[src/rtl/bin_to_bcd_module_if.sv]
// Request/result bundle between a binary producer and the BCD converter.
// The master drives a value and a start request; the slave returns digits.
interface bin_to_bcd_module_if #(
    parameter int BIN_W = 20
);
    logic [BIN_W-1:0] bin_in;
    logic             start;
    logic             busy;
    logic             done;
    logic [23:0]      number_sig;
    logic             ovf;

    modport master (
        output bin_in,
        output start,
        input  busy,
        input  done,
        input  number_sig,
        input  ovf
    );

    modport slave (
        input  bin_in,
        input  start,
        output busy,
        output done,
        output number_sig,
        output ovf
    );
endinterface

[src/rtl/bin_to_bcd_module.sv]
// Sequential shift-and-add-3 binary to six-digit packed BCD converter.
// Results are published only in DONE so the display never sees partial digits.
module bin_to_bcd_module #(
    parameter int          BIN_W   = 20,
    parameter int unsigned MAX_VAL = 999999
) (
    input  logic               CLK,
    input  logic               RST,
    bin_to_bcd_module_if.slave bus
);
    localparam int CW = (BIN_W > 1) ? $clog2(BIN_W) : 1;

    typedef enum logic [1:0] {
        IDLE,
        SHIFT,
        DONE
    } state_t;

    state_t           state_q, state_d;
    logic [BIN_W-1:0] bin_q, bin_d;
    logic [23:0]      bcd_q, bcd_d;
    logic [23:0]      bcd_adj;
    logic [23:0]      num_q, num_d;
    logic [CW-1:0]    cnt_q, cnt_d;
    logic             ovfn_q, ovfn_d;
    logic             ovf_q, ovf_d;
    logic             busy_q, busy_d;
    logic             done_q, done_d;
    logic             over;

    assign over = 32'(bus.bin_in) > MAX_VAL;

    // Independent per-nibble correction, no carry between digits.
    always_comb begin
        bcd_adj = bcd_q;
        for (int i = 0; i < 6; i++) begin
            if (bcd_q[4*i +: 4] >= 4'd5)
                bcd_adj[4*i +: 4] = bcd_q[4*i +: 4] + 4'd3;
        end
    end

    always_comb begin
        state_d = state_q;
        bin_d   = bin_q;
        bcd_d   = bcd_q;
        num_d   = num_q;
        cnt_d   = cnt_q;
        ovfn_d  = ovfn_q;
        ovf_d   = ovf_q;
        busy_d  = busy_q;
        done_d  = done_q;
        unique case (state_q)
            IDLE: begin
                done_d = 1'b0;
                if (bus.start) begin
                    bin_d   = over ? BIN_W'(MAX_VAL) : bus.bin_in;
                    ovfn_d  = over;
                    bcd_d   = '0;
                    cnt_d   = '0;
                    busy_d  = 1'b1;
                    state_d = SHIFT;
                end
            end
            SHIFT: begin
                bcd_d = {bcd_adj[22:0], bin_q[BIN_W-1]};
                bin_d = bin_q << 1;
                cnt_d = cnt_q + CW'(1);
                if (cnt_q == CW'(BIN_W - 1))
                    state_d = DONE;
            end
            DONE: begin
                num_d   = bcd_q;
                ovf_d   = ovfn_q;
                done_d  = 1'b1;
                busy_d  = 1'b0;
                state_d = IDLE;
            end
            default: state_d = IDLE;
        endcase
    end

    always_ff @(posedge CLK) begin
        if (RST) begin
            state_q <= IDLE;
            bin_q   <= '0;
            bcd_q   <= '0;
            num_q   <= '0;
            cnt_q   <= '0;
            ovfn_q  <= 1'b0;
            ovf_q   <= 1'b0;
            busy_q  <= 1'b0;
            done_q  <= 1'b0;
        end else begin
            state_q <= state_d;
            bin_q   <= bin_d;
            bcd_q   <= bcd_d;
            num_q   <= num_d;
            cnt_q   <= cnt_d;
            ovfn_q  <= ovfn_d;
            ovf_q   <= ovf_d;
            busy_q  <= busy_d;
            done_q  <= done_d;
        end
    end

    assign bus.busy       = busy_q;
    assign bus.done       = done_q;
    assign bus.number_sig = num_q;
    assign bus.ovf        = ovf_q;
endmodule

[src/flat_wrapper.sv]
// flat-port wrapper written by rule: the top's interface ports become plain ports
module bin_to_bcd_module_flat 
#(
    parameter int          BIN_W   = 20,
    parameter int unsigned MAX_VAL = 999999
)
  (CLK, RST, bus_bin_in, bus_start, bus_busy, bus_done, bus_number_sig, bus_ovf);
  bin_to_bcd_module_if #(.BIN_W(BIN_W)) bus_i ();
  input  logic CLK;
  input  logic RST;
  input wire logic [$bits(bus_i.bin_in)-1:0] bus_bin_in;
  input wire logic [$bits(bus_i.start)-1:0] bus_start;
  output wire logic [$bits(bus_i.busy)-1:0] bus_busy;
  output wire logic [$bits(bus_i.done)-1:0] bus_done;
  output wire logic [$bits(bus_i.number_sig)-1:0] bus_number_sig;
  output wire logic [$bits(bus_i.ovf)-1:0] bus_ovf;
  assign bus_i.bin_in = bus_bin_in;
  assign bus_i.start = bus_start;
  assign bus_busy = bus_i.busy;
  assign bus_done = bus_i.done;
  assign bus_number_sig = bus_i.number_sig;
  assign bus_ovf = bus_i.ovf;
  bin_to_bcd_module #(.BIN_W(BIN_W), .MAX_VAL(MAX_VAL)) u_core (.CLK(CLK), .RST(RST), .bus(bus_i));
endmodule
[config.mk]
export PLATFORM = asap7
export DESIGN_NAME = bin_to_bcd_module_flat
export DESIGN_NICKNAME = d
export VERILOG_FILES = /design/src/rtl/bin_to_bcd_module_if.sv /design/src/rtl/bin_to_bcd_module.sv /design/src/flat_wrapper.sv
export SDC_FILE = /design/constraint.sdc
export NUM_CORES = 1
export LEC_CHECK = 0
export BUFFER_PORTS_ARGS = -buffer_cell BUFx3_ASAP7_75t_R
export CORE_ASPECT_RATIO = 0.6
export CORE_MARGIN = 2
export CORE_UTILIZATION = 53
export CORNER = WC
export DETAILED_ROUTE_END_ITERATION = 6
export HOLD_SLACK_MARGIN = 3.0
export PLACE_DENSITY = 0.86
export SYNTH_ARGS = -nofsm -noshare
export SYNTH_HDL_FRONTEND = slang
export SYNTH_SLANG_ARGS = --single-unit
[constraint.sdc]
# times in ps, capacitances in fF
create_clock -name CLK -period 320 [get_ports CLK]
set_input_delay 80 -clock CLK [delete_from_list [all_inputs] [get_ports CLK]]
set_output_delay 80 -clock CLK [all_outputs]
set_load 1 [all_outputs]
==> results of run 1 <==
report_power, final:
group          switching, mW  internal (mW)  leakage (nW)
combinational         0.0283         0.0314           764
sequential           0.00435          0.236           205
clock                 0.0820         0.0847          35.7
total                  0.115          0.352          1000
flip-flops by register name, summed over array words and instances, names as in the netlist:
| signal | cells |
|---|---|
| u_core.ovfn_q | 1 |
| u_core.bus.ovf | 1 |
| u_core.state_q | 2 |
| u_core.bcd_q | 24 |
| u_core.bus.number_sig | 24 |
| u_core.bus.done | 1 |
| u_core.bus.busy | 1 |
| u_core.bin_q | 20 |
| u_core.cnt_q | 5 |
worst min-delay path by stage:
stage,slack (ps),to,startpoint
after CTS,25,u_core.bcd_q[7],RST
after global routing,25,u_core.bcd_q[3],RST
after floorplan,79,u_core.bcd_q[0],u_core.bin_q[19]
after detailed placement,82,u_core.bcd_q[0],u_core.bin_q[19]
after global placement,82,u_core.bcd_q[0],u_core.bin_q[19]
final,27,u_core.bcd_q[7],RST
per-layer routing:
layer / up-vias / share of wire / global-route usage
M1: 1728 / - / -
M2: 2343 / 0.38 / 0.152
M3: 298 / 0.47 / 0.127
M4: 38 / 0.12 / 0.0266
M5: 0 / 0.032 / 0.0170
M6: 0 / 0 / 0
M7: - / 0 / 0
what timing repair did:
action	in CTS	in global routing
gates cloned	0	5
setup buffers	1	9
pin swaps	1	1
endpoints found under the setup margin	44	54
hold buffers	1	0
hold endpoints to repair	2	0
gates resized for setup	6	23
layout make-up:
cell class              count  area, µm²  area share
clock buffers              13       1.75      0.0251
clock inverters             3      0.248     0.00355
inverters                  65       2.95      0.0422
multi-input cells         261       28.4       0.407
flip-flops and latches     79       23.1       0.330
well taps                  58       1.69      0.0242
repair buffers            124       11.8       0.168
logic make-up (layout without fill, tap and decap cells):
logic type	Yosys count	after routing	synth area share
flip-flops	79	79	0.388
XOR/XNOR	5	5	0.0135
AO/OA/AOI/OAI	151	152	0.300
buffers and inverters	135	205	0.140
AND/OR/NAND/NOR	104	104	0.159
cells in the mapped netlist, types with 2 or more instances:
cell type	count
AND3x1	5
AND2x2	11
BUFx2	62
AO32x1	7
DFFHQNx1	79
AO21x1	27
NOR2x1	11
XNOR2x2	5
OR3x1	28
OR5x1	2
AOI221x1	7
OAI21x1	11
OA211x2	45
NAND2x1	34
AOI211x1	4
BUFx4f	2
INVx1	64
BUFx3	2
AND4x1	7
OA21x2	26
AOI21x1	9
OAI22x1	12
BUFx6f	3
metrics by stage:
step / area [µm²] / total power, mW / setup WS, ps / hold WS (ps)
3_3_place_gp: 65.4 / 0.305 / -40.5 / 82.1
3_5_place_dp: 65.4 / 0.306 / -51.1 / 82.3
4_1_cts: 67.8 / 0.465 / -6.65 / 24.5
5_1_grt: 69.8 / 0.479 / -14.6 / 24.6
2_1_floorplan: 59.9 / 0.289 / -19.8 / 79.2
6_report: 69.8 / 0.468 / -3.75 / 27.2
tightest hold or removal path: stages:
cell and delay [ps]:
BUFx2 19, BUFx3 29, AOI21x1 14
cell usage in the layout, fill, tap and decap left out, types with 5 or more instances in the layout:
cell type  count
AOI21x1        9
BUFx2         43
XNOR2x2        5
OR3x1         28
OAI21x1       11
AND2x2        10
AND3x1         5
AND4x1         7
BUFx3         58
BUFx4          9
OA211x2       45
AOI221x1       7
DFFHQNx1      78
BUFx6f        18
AO32x1         7
INVx1         62
NAND2x1       31
NOR2x1        11
AO21x1        27
OA21x2        27
OAI22x1       12
==> results.md, run 1 <==
Outcome:
- The flow ran to the end, but the final reports show violations.
- The checks that failed: negative setup slack.

Final layout:
- The number of inserted filler cells in the final layout is between 400 and 500.
- The synthesis-to-layout area growth is 17.6%.
- The antenna cell count is 0.
- The final standard cell count with taps included and fillers excluded is approximately 600.
- In the final layout, the share of cells above drive strength 1 is 0.442.
- The post-layout utilization of the core is 0.655.
- In the final design database the tool counted around 560 nets.

Detailed routing:
- The first-pass iteration count of the detailed router is 4.
- For this run, design rule violations remaining after detail routing come to 0.
- The routed design uses 151 µm of M4 wire.
- The sum of routed wire segments on M2 is between 400 and 500 µm.
- The detailed router finished its first iteration with between 100 and 150 violations.
- The final route contains between 4000 and 5000 vias.
- Summed over all layers, the routed wires come to roughly 1.2 mm.
- The mean routed wirelength per cell is between 2 and 2.5 µm.
- After detailed routing, the number of vias per cell comes to about 7.3.
- The antenna violation net count after detailed routing is 0.
- The wire length on M3 is around 570 µm.

Setup path:
- The required time of the worst setup path is ~390 ps.
- The worst path arrival time is ~400 ps.
- STA classifies the critical path startpoint as a flip-flop.
- Walking the worst path, the cells encountered are INVx2, BUFx6f, AND3x1, AND5x1.
- The setup check on the worst reg-to-reg path leaves a slack of -4 ps.
- In this design, the stage delay of the slowest critical-path cell is 92 ps.
- The kind of end point of the critical path is a flip-flop.
- The worst flop-to-flop path startpoint is u_core.state_q[0].
- The buffer and inverter count on the worst path is 2.
- The gate family responsible for the most delay along the worst path is simple AND/OR/NAND/NOR gates.
- The most critical setup path has its startpoint at u_core.state_q[0].
- The reg-to-reg endpoint is u_core.state_q[1].
- Counting cells, the worst reg-to-reg path comes to 4.
- In this run the worst path has a maximum fanout of 7.
- In this run the number of cells on the critical path is 4.
- The timing endpoint of the critical path is u_core.state_q[1].
- The setup path with the least slack is of type flip-flop to flip-flop.
- The largest individual stage delay along the critical path comes from the cell DFFHQNx1.

Synthesis:
- In the post-synthesis netlist, the biggest area contributors are DFFHQNx1 (39%), OA211x2 (8.8%), BUFx2 (7.6%).
- The number of warnings reported in the yosys synthesis log is 1.
- Synthesis produced a netlist with a net count of a little under 500.
- Of all cell types, the one taking the most synthesized area is DFFHQNx1.
- The number of distinct standard cells referenced by the synthesized netlist is 34.
- In this run the cell area of the synthesized design comes to slightly below 60 µm².
- The share of the Yosys chip area taken by registers is 0.388.
- The post-synthesis register bit count is 79.
- The share of flip-flops with an asynchronous set or reset is 0.
- After technology mapping, the gate count stands at 474.
- In the synthesized netlist the dominant register cell turns out to be DFFHQNx1.
- The proportion of netlist area held by the largest area contributor is 0.388.
- Averaged over all synthesized cells, the footprint is 0.125 µm².

Timing:
- Setup violations remaining at the end of the flow were counted as 3.
- The setup slack after layout is -3.75 ps.
- For the final database, setup skew stands at 6.01 ps.
- The share of the clock period used by the worst path after layout is 1.01.
- Setup repair after global routing could not meet its margin everywhere.
- In the final timing run, aggregate negative setup slack is -7.65 ps.
- The highest attainable clock frequency is just over 3000 MHz.
- The final number of hold-violating endpoints is 0.
- The worst slew margin relative to its limit is 0.504.
- After layout, the minimum clock period comes to approximately 320 ps.
- The number of slew-limit violations in the final report is 0.
- For the pin with the worst max-slew slack, the measured transition is roughly 160 ps.

Placed design:
- Summed over all nets, the half-perimeter wirelength after detailed placement is between 800 and 900 µm.
- At the end of routability-driven placement, the weighted congestion stood at between 0.5 and 0.6.
- In this run, placement finished with an instance count of ~570.
- The count of buffers inserted at the top-level ports is 49.

Floorplanning:
- Measured along the x axis, the die boundary spans 17.7 µm.
- The vertical die dimension is roughly 12 µm.
- After floorplanning, the core was sized to cover around 110 µm².
- The number of placement rows is 29.
- In this run the count of I/O pins placed on the die edge is 50.
- The full die area is roughly 220 µm².
- The initial utilization of the core area, before any placement, comes to 0.557.

Pwr:
- VDD sags by at most 2730 µV.
- The leakage power is approximately 1000 nW.
- In this run the power density over the cells is between 6000 and 7000 nW/µm².

CTS:
- In this run, CTS created clock tree buffers numbering 9.
- Counting along the longest clock path gives a buffer depth of 2.
- The H-tree generated during clock tree synthesis spans 3 levels.
- The clock slew at the register clock pins of the worst setup and hold paths is ~37 ps.
- TritonCTS built the clock tree.
- Clock tree synthesis found a total of between 70 and 80 sinks.
- The clock latency on the worst-skew pair is slightly above 90 ps.
- The root buffer cell is BUFx4.

Worst hold path:
- The class of the most critical hold timing path is primary input to flip-flop.
- The worst hold path was traced through 3 stages.

GRT:
- The number of global-route vias before repair came to 4039.
- The total routing resource utilization after global routing is 0.0665.
- The wire length of the first global-routing pass is approximately 1.9 mm.
- Entering global routing, the biggest net connects 30 pins.
- For this run the aggregate overflow at the end of global routing stands at 0.

Job:
- The tool flagged a number of max-cap violations equal to 0.
No activity file was read; power rests on OpenSTA's default activity.
==> run 2: changes to the inputs <==
- ABC_AREA: default -> 1
- BUFFER_PORTS_ARGS: -buffer_cell BUFx3_ASAP7_75t_R -> default
- CORE_UTILIZATION: 53 -> 57
- DONT_BUFFER_PORTS: default -> 1
==> results.md, run 2 <==
Timing:
- The final number of hold-violating endpoints is 0.
- The number of setup violations in the final report is 1.
- Derived from the worst setup path, the maximum achievable clock frequency is 3120 MHz.
- The number of slew-limit violations in the final report is 0.
- Setup repair after global routing could not meet its margin everywhere.
- The smallest clock period supported by the final layout is computed as 320 ps.
- The worst hold margin is approximately 15 ps.
- The transition at the pin with the smallest max-transition slack is between 100 and 150 ps.
- In the post-route analysis, the smallest setup slack over all paths is -0.404 ps.
- The worst clock skew is between 6 and 7 ps.
- The worst slew margin relative to its limit is 0.618.
- Dividing the final minimum period by the clock period gives 1.00.

Detailed routing:
- Summing over every cut layer, the via total after detailed routing is just over 4000.
- The DRC violation count after routing is 0.
- The number of design-rule violations left by the first detailed-router iteration is approximately 90.
- The mean routed wirelength per cell is roughly 2 µm.
- The detail route stage leaves a number of antenna-violating nets equal to 0.
- The first-pass iteration count of the detailed router is 4.
- The vias per cell is a little over 7.
- The post-detailed-routing wire length is about 1.2 mm.

Floorplanning:
- After floorplanning, the core was sized to cover around 100 µm².
- The die is 17.4 µm wide.
- The vertical die dimension is 12.1 µm.
- For this configuration, the core starts out at a cell density of 0.592.
- The number of placement rows is 29.
- The full die area is between 200 and 250 µm².
- The I/O pin count is 50.

CTS:
- The cell sitting at the root of the clock tree is a BUFx4.
- The clock latency on the worst-skew pair is 93 ps.
- TritonCTS built the clock tree.
- Clock tree synthesis found a total of 79 sinks.
- The number of buffers inserted during clock tree synthesis is 9.
- Clock-pin slew was measured on the worst setup and hold paths at around 37 ps.
- The largest buffer count on any clock path is 2.
- CTS built an H-tree with a depth of 3.

Final layout:
- The post-layout utilization of the core is 0.627.
- Of the cells placed in the final design, the portion with a size suffix greater than 1 is 0.273.
- The antenna cell count is 0.
- In the layout the commonest cells are DFFHQNx1 (79), INVx1 (74), NAND2x1 (73), AO21x1 (36), AOI21x1 (30).
- At the end of the flow, the number of nets in the layout was roughly 540.
- The final standard cell count with taps included and fillers excluded is roughly 580.
- The synthesis-to-layout area growth is 5.95%.
- The most frequent standard cell in the layout excluding fill and tap cells is DFFHQNx1.

Pwr:
- The leakage power is 833 nW.
- In this run the power density over the cells is about 6600 nW/µm².
- The worst voltage drop across the vdd grid is between 2000 and 2500 µV.

Synthesis:
- After synthesis, the cell types taking the most area are DFFHQNx1 (37%), NAND2x1 (11%), AOI21x1 (5.7%).
- The share of the yosys chip area belonging to registers is 0.373.
- The share of flip-flops with an asynchronous set or reset is 0.
- By count the netlist is led by DFFHQNx1 (79), NAND2x1 (77), INVx1 (74), BUFx2 (44), AO21x1 (36).
- In this run, synthesis produced a sequential element count of between 70 and 80.
- DFFHQNx1 takes more of the synthesized area than any other cell.
- Yosys instantiated no cell more often than DFFHQNx1.
- The number of nets in the synthesized netlist is between 500 and 600.
- The per-instance average area after synthesis is ~0.12 µm².
- The netlist area before placement is just over 60 µm².
- In the synthesized netlist the dominant register cell turns out to be DFFHQNx1.
- For this run, the number of Yosys warnings is 1.
- The number of distinct standard cells referenced by the synthesized netlist is 29.
- Synthesis produced approximately 510 cells.
- The proportion of netlist area held by the largest area contributor is 0.373.

GRT:
- The number of global-route vias before repair is ~3800.
- The wire length of the first global-routing pass is approximately 1.8 mm.
- The total routing resource utilization after global routing is 0.0654.
- Entering global routing, the biggest net connects 40 pins.
- Global routing finished with a remaining overflow of 0.

Worst hold path:
- The instance count along the most critical hold path is 3.
- The sink of the worst hold path is u_core.ovfn_q.
- The startpoint of the tightest hold check path is bus_start.
- The class of the most critical hold timing path is primary input to flip-flop.

Outcome:
- The final reports fail on negative setup slack.
- The run finished, with violations left.

Setup path:
- The gate family responsible for the most delay along the worst path is flip-flops.
- The worst path arrival time is 409 ps.
- The class of the most critical setup path is flip-flop to flip-flop.
- Traced cell by cell, the critical path runs through BUFx6f, NAND2x2, BUFx6f, NOR2x1, AO21x1, OA211x2.
- The kind of end point of the critical path is a flip-flop.
- The worst setup path is launched from a flip-flop.
- In this design, the stage delay of the slowest critical-path cell is 96 ps.
- For the worst flop-to-flop path, the logic depth is 6.
- The buffer and inverter count on the worst path is 2.
- The largest fanout on the critical path is 10.
- The endpoint identified for the worst register-to-register timing path is u_core.bin_q[17].
- In this run the register-to-register setup slack is -0.4 ps.
- The worst register-to-register path begins at u_core.state_q[1].
- The required time of the worst setup path is 409 ps.
- The most frequent cell on the critical path is BUFx6f.
- Among all stages on the critical path, the largest delay is contributed by DFFHQNx1.

Placed design:
- Buffers placed on the I/O ports in this run total 0.
- At the end of routability-driven placement, the weighted congestion stood at 0.537.
- The half-perimeter wire length of the detailed placement result is ~820 µm.
- The number of cells in the design after placement is roughly 540.

Job:
- The count of maximum capacitance violations is 0.
==> run 2: metal layers <==
layer	global-route usage	routed length [µm]	part of all wire	vias to the layer above
M1	-	-	-	1634
M2	0.156	463	0.40	2161
M3	0.119	522	0.45	228
M4	0.0237	128	0.11	48
M5	0.0205	46	0.040	0
M6	0	0	0	0
M7	0	0	0	-
==> run 2: stage by stage <==
step | power, mW | setup WS [ps] | area [µm²] | setup TNS [ps]
finish | 0.433 | -0.404 | 65.4 | -0.404
global route | 0.443 | -7.59 | 65.4 | -121
CTS | 0.430 | -0.852 | 64.5 | -5.51
detailed placement | 0.297 | -4.05 | 62.2 | -42.9
global placement | 0.296 | 1.66 | 62.2 | 0
floorplan | 0.296 | -45.0 | 62.3 | -1278
==> run 2: final cells by class <==
type	instances	area (µm²)
clock buffers	14	1.46
clock inverters	2	0.146
multi-input cells	299	31.2
repair inverters	2	0.131
flip-flops and latches	79	23.0
repair buffers	42	4.23
well taps	58	1.69
inverters	79	3.59
fillers	506	39.0
==> run 2: power by group <==
group          total [mW]  internal (mW)  leakage (nW)  switching, mW
sequential          0.241          0.237           206        0.00404
combinational      0.0539         0.0230           602         0.0304
clock               0.138         0.0616          25.5         0.0766
==> run 2: worst max-delay path by stage <==
stage | start | endpoint | slack (ps) | cells past startpoint
after floorplan | u_core.state_q[0] | u_core.bcd_q[21] | -45 | 6
after global placement | u_core.state_q[1] | u_core.bus.number_sig[5] | 2 | 6
after detailed placement | u_core.state_q[1] | u_core.bus.number_sig[2] | -4 | 6
after CTS | u_core.state_q[0] | u_core.bus.number_sig[6] | -0.9 | 4
after global routing | u_core.state_q[1] | u_core.bin_q[16] | -8 | 6
final | u_core.state_q[1] | u_core.bin_q[17] | -0.4 | 6
==> run 2: cells by family (layout without fill, tap and decap cells) <==
kind of cell    count (synthesis)  in the layout  share of synthesized area
buf+inv                       134            139                      0.127
flops                          79             79                      0.373
xor+xnor                        6              6                     0.0156
simple gates                  144            144                      0.216
compound gates                149            149                      0.269
==> run 2: worst reg2reg max path: stages (launching register included) <==
cell,delay (ps)
DFFHQNx1,96
BUFx6f,39
NAND2x2,34
BUFx6f,45
NOR2x1,17
AO21x1,37
OA211x2,49
==> run 2: repair_timing <==
item | CTS | global route
hold buffers | 3 | 1
setup buffers | 1 | 3
endpoints found under the setup margin | 22 | 42
pin swaps | 1 | 2
hold endpoints to repair | 39 | 1
cloned | 3 | 5
==> run 3: changes to the inputs <==
- ABC_AREA: 1 -> default
==> results.md, run 3 (synthesis gave the netlist of run 1 again) <==
GRT:
- The remaining global-route overflow is 0.
- The largest net degree at the start of global routing is 40.
- The total routing resource utilization after global routing is 0.0700.
- The number of global-route vias before repair was 3741.
- The first global-routing pass estimated roughly 1.9 mm of wire.

CTS:
- The root buffer cell is BUFx4.
- The clock slew at the register clock pins of the worst setup and hold paths is between 30 and 40 ps.
- The clock tree synthesis step divided the H-tree into 3 levels.
- The clock latency on the worst-skew pair is around 94 ps.
- The number of buffers inserted during clock tree synthesis is 9.
- TritonCTS built the clock tree.
- The clock passes through at most 2 buffers.
- For this design, the sink count on the clock tree is 79.

Setup path:
- On the worst path, the slowest cell contributes a delay of roughly 110 ps.
- The gate family responsible for the most delay along the worst path is flip-flops.
- The kind of end point of the critical path is a flip-flop.
- The buffer and inverter count on the worst path is 3.
- The slowest stage of the critical path is the DFFHQNx2 cell.
- Of all nets on the critical path, the largest fanout is 8.
- The worst path arrival time is around 410 ps.
- The category of the worst setup path launch point is a flip-flop.
- Data on the critical path is required at its endpoint by 409 ps.
- The critical path is of the flip-flop to flip-flop type.
- The signal on the critical path passes through BUFx6f, INVx8, AND2x4, BUFx12f, NAND2x1, OA211x2.

Timing:
- The number of setup violations in the final report is 17.
- The highest attainable clock frequency is 3100 MHz.
- At the pin with the least slew margin, the transition time is about 100 ps.
- Subtracting the final worst setup slack from the clock period gives approximately 320 ps.
- The worst clock skew is about 6.5 ps.
- Across all setup checks in the final design, the least slack found is -2.68 ps.
- The number of slew-limit violations in the final report is 0.
- The final number of hold-violating endpoints is 20.
- The accumulated negative setup slack is -28.8 ps.
- Setup repair after global routing could not meet its margin everywhere.
- Of the available clock period, the critical path in the final layout requires 1.01.
- The worst slew margin relative to its limit is 0.678.
- Final hold analysis gives a worst-case slack of -28.8 ps.

Pwr:
- The worst voltage drop across the vdd grid is between 1500 and 2000 µV.
- The power density over cell area is between 6000 and 7000 nW/µm².
- The power after layout is 0.423 mW.
- The analysis attributes to cell leakage a power of 860 nW.

Detailed routing:
- The mean routed wirelength per cell is 2.26 µm.
- The vias per cell is roughly 7.7.
- The number of design-rule violations left by the first detailed-router iteration is approximately 160.
- The first-pass iteration count of the detailed router is 4.
- The post-detailed-routing wire length is between 1 and 1.5 mm.
- Detailed routing inserted a total of around 4200 vias.
- For this run, design rule violations remaining after detail routing come to 0.
- In this run the remaining antenna-violating nets after routing total 0.

Floorplanning:
- The core region is around 99 µm².
- The full die area is 205 µm².
- The vertical die dimension is about 12 µm.
- For this configuration, the core starts out at a cell density of 0.599.
- The I/O pin count is 50.
- The die width is 17.2 µm.
- The number of placement rows is 28.

Final layout:
- The total number of nets in the final design is 502.
- Leaving out fill and tap cells, the most frequent cell in the layout is DFFHQNx1.
- The final standard cell count with taps included and fillers excluded is 540.
- The fraction of layout cells with a size suffix above 1 is 0.374.
- In the layout the commonest cells are DFFHQNx1 (78), INVx1 (62), OA211x2 (45), NAND2x1 (31), BUFx2 (31).
- Relative to the synthesized area, the layout overhead comes to 7.73%.
- For this run, the share of the core covered by cells in the final layout is 0.645.
- The antenna cell count is 0.

Placed design:
- Detailed placement ended at an HPWL of roughly 840 µm.
- The count of buffers added on input and output ports is 0.
- After detailed placement, the design holds a cell count of around 500.
- The final estimated routing congestion in global placement is approximately 0.58.

Outcome:
- The checks that failed: negative hold slack, negative setup slack.
- The flow ran to the end, but the final reports show violations.

Job:
- Across the run, the number of max-cap violations was 0.

Worst hold path:
- The class of the most critical hold timing path is primary input to flip-flop.
-- run 3: cell types whose count changed in the layout (fill, tap and decap cells not counted), sizes merged, moves of 9 or more --
cell	delta
AOI21	-21
BUF	+19
OA21	+10
OR3	+12
NAND2	-45
OAI22	+12
AO21	-9
NOR2	-9
INV	-15
OA211	+16
-- run 3: what timing repair did --
action	in CTS	in global routing
pin swaps	3	5
gates cloned	1	5
gates resized for setup	7	24
setup buffers	6	14
hold endpoints to repair	20	20
endpoints found under the setup margin	52	57
-- run 3: worst paths after layout --
| kind | startpoint | to | slack, ps | cells after the start |
|---|---|---|---|---|
| max | u_core.state_q[1] | u_core.bus.number_sig[2] | -3 | 6 |
| min | RST | u_core.bin_q[17] | -29 | 1 |
| max reg2reg | u_core.state_q[1] | u_core.bus.number_sig[2] | -3 | 6 |
| min reg2reg | u_core.bin_q[19] | u_core.bcd_q[0] | 81 | 1 |
-- run 3: report_power, final --
part / total [mW] / internal [mW] / switching, mW
clock network: 0.132 / 0.0541 / 0.0780
registers: 0.241 / 0.236 / 0.00459
logic: 0.0500 / 0.0253 / 0.0240
-- run 3: cell type report --
cell class | count | area [µm²]
clock inverters | 3 | 0.219
well taps | 56 | 1.63
flip-flops and latches | 79 | 23.1
multi-input cells | 262 | 28.5
repair buffers | 62 | 6.33
clock buffers | 13 | 1.25
inverters | 65 | 2.97
fillers | 474 | 35.2
-- run 3: per-stage QoR --
step / instance area [µm²] / hold WS [ps] / worst slack, ps
finish: 64.0 / -28.8 / -2.68
global placement: 59.2 / 76.0 / -14.6
CTS: 61.5 / -28.7 / -2.07
global route: 64.0 / -33.7 / -11.4
floorplan: 59.9 / 79.2 / -19.8
detailed placement: 59.2 / 77.1 / -21.6
-- run 3: metal layers --
layer | vias up | part of all wire | GRT usage | wire length, µm
M5 | 0 | 0.040 | 0.0201 | 49
M1 | 1608 | - | - | -
M3 | 306 | 0.45 | 0.131 | 545
M4 | 40 | 0.13 | 0.0296 | 161
M2 | 2222 | 0.38 | 0.160 | 462
M7 | - | 0 | 0 | 0
M6 | 0 | 0 | 0 | 0
-- run 3: worst register-to-register path, delay by kind of cell, from the launching register on --
| kind | cells | stage delay [ps] |
|---|---|---|
| buf+inv | 3 | 102 |
| flops | 1 | 106 |
| simple gates | 2 | 59 |
| compound gates | 1 | 53 |
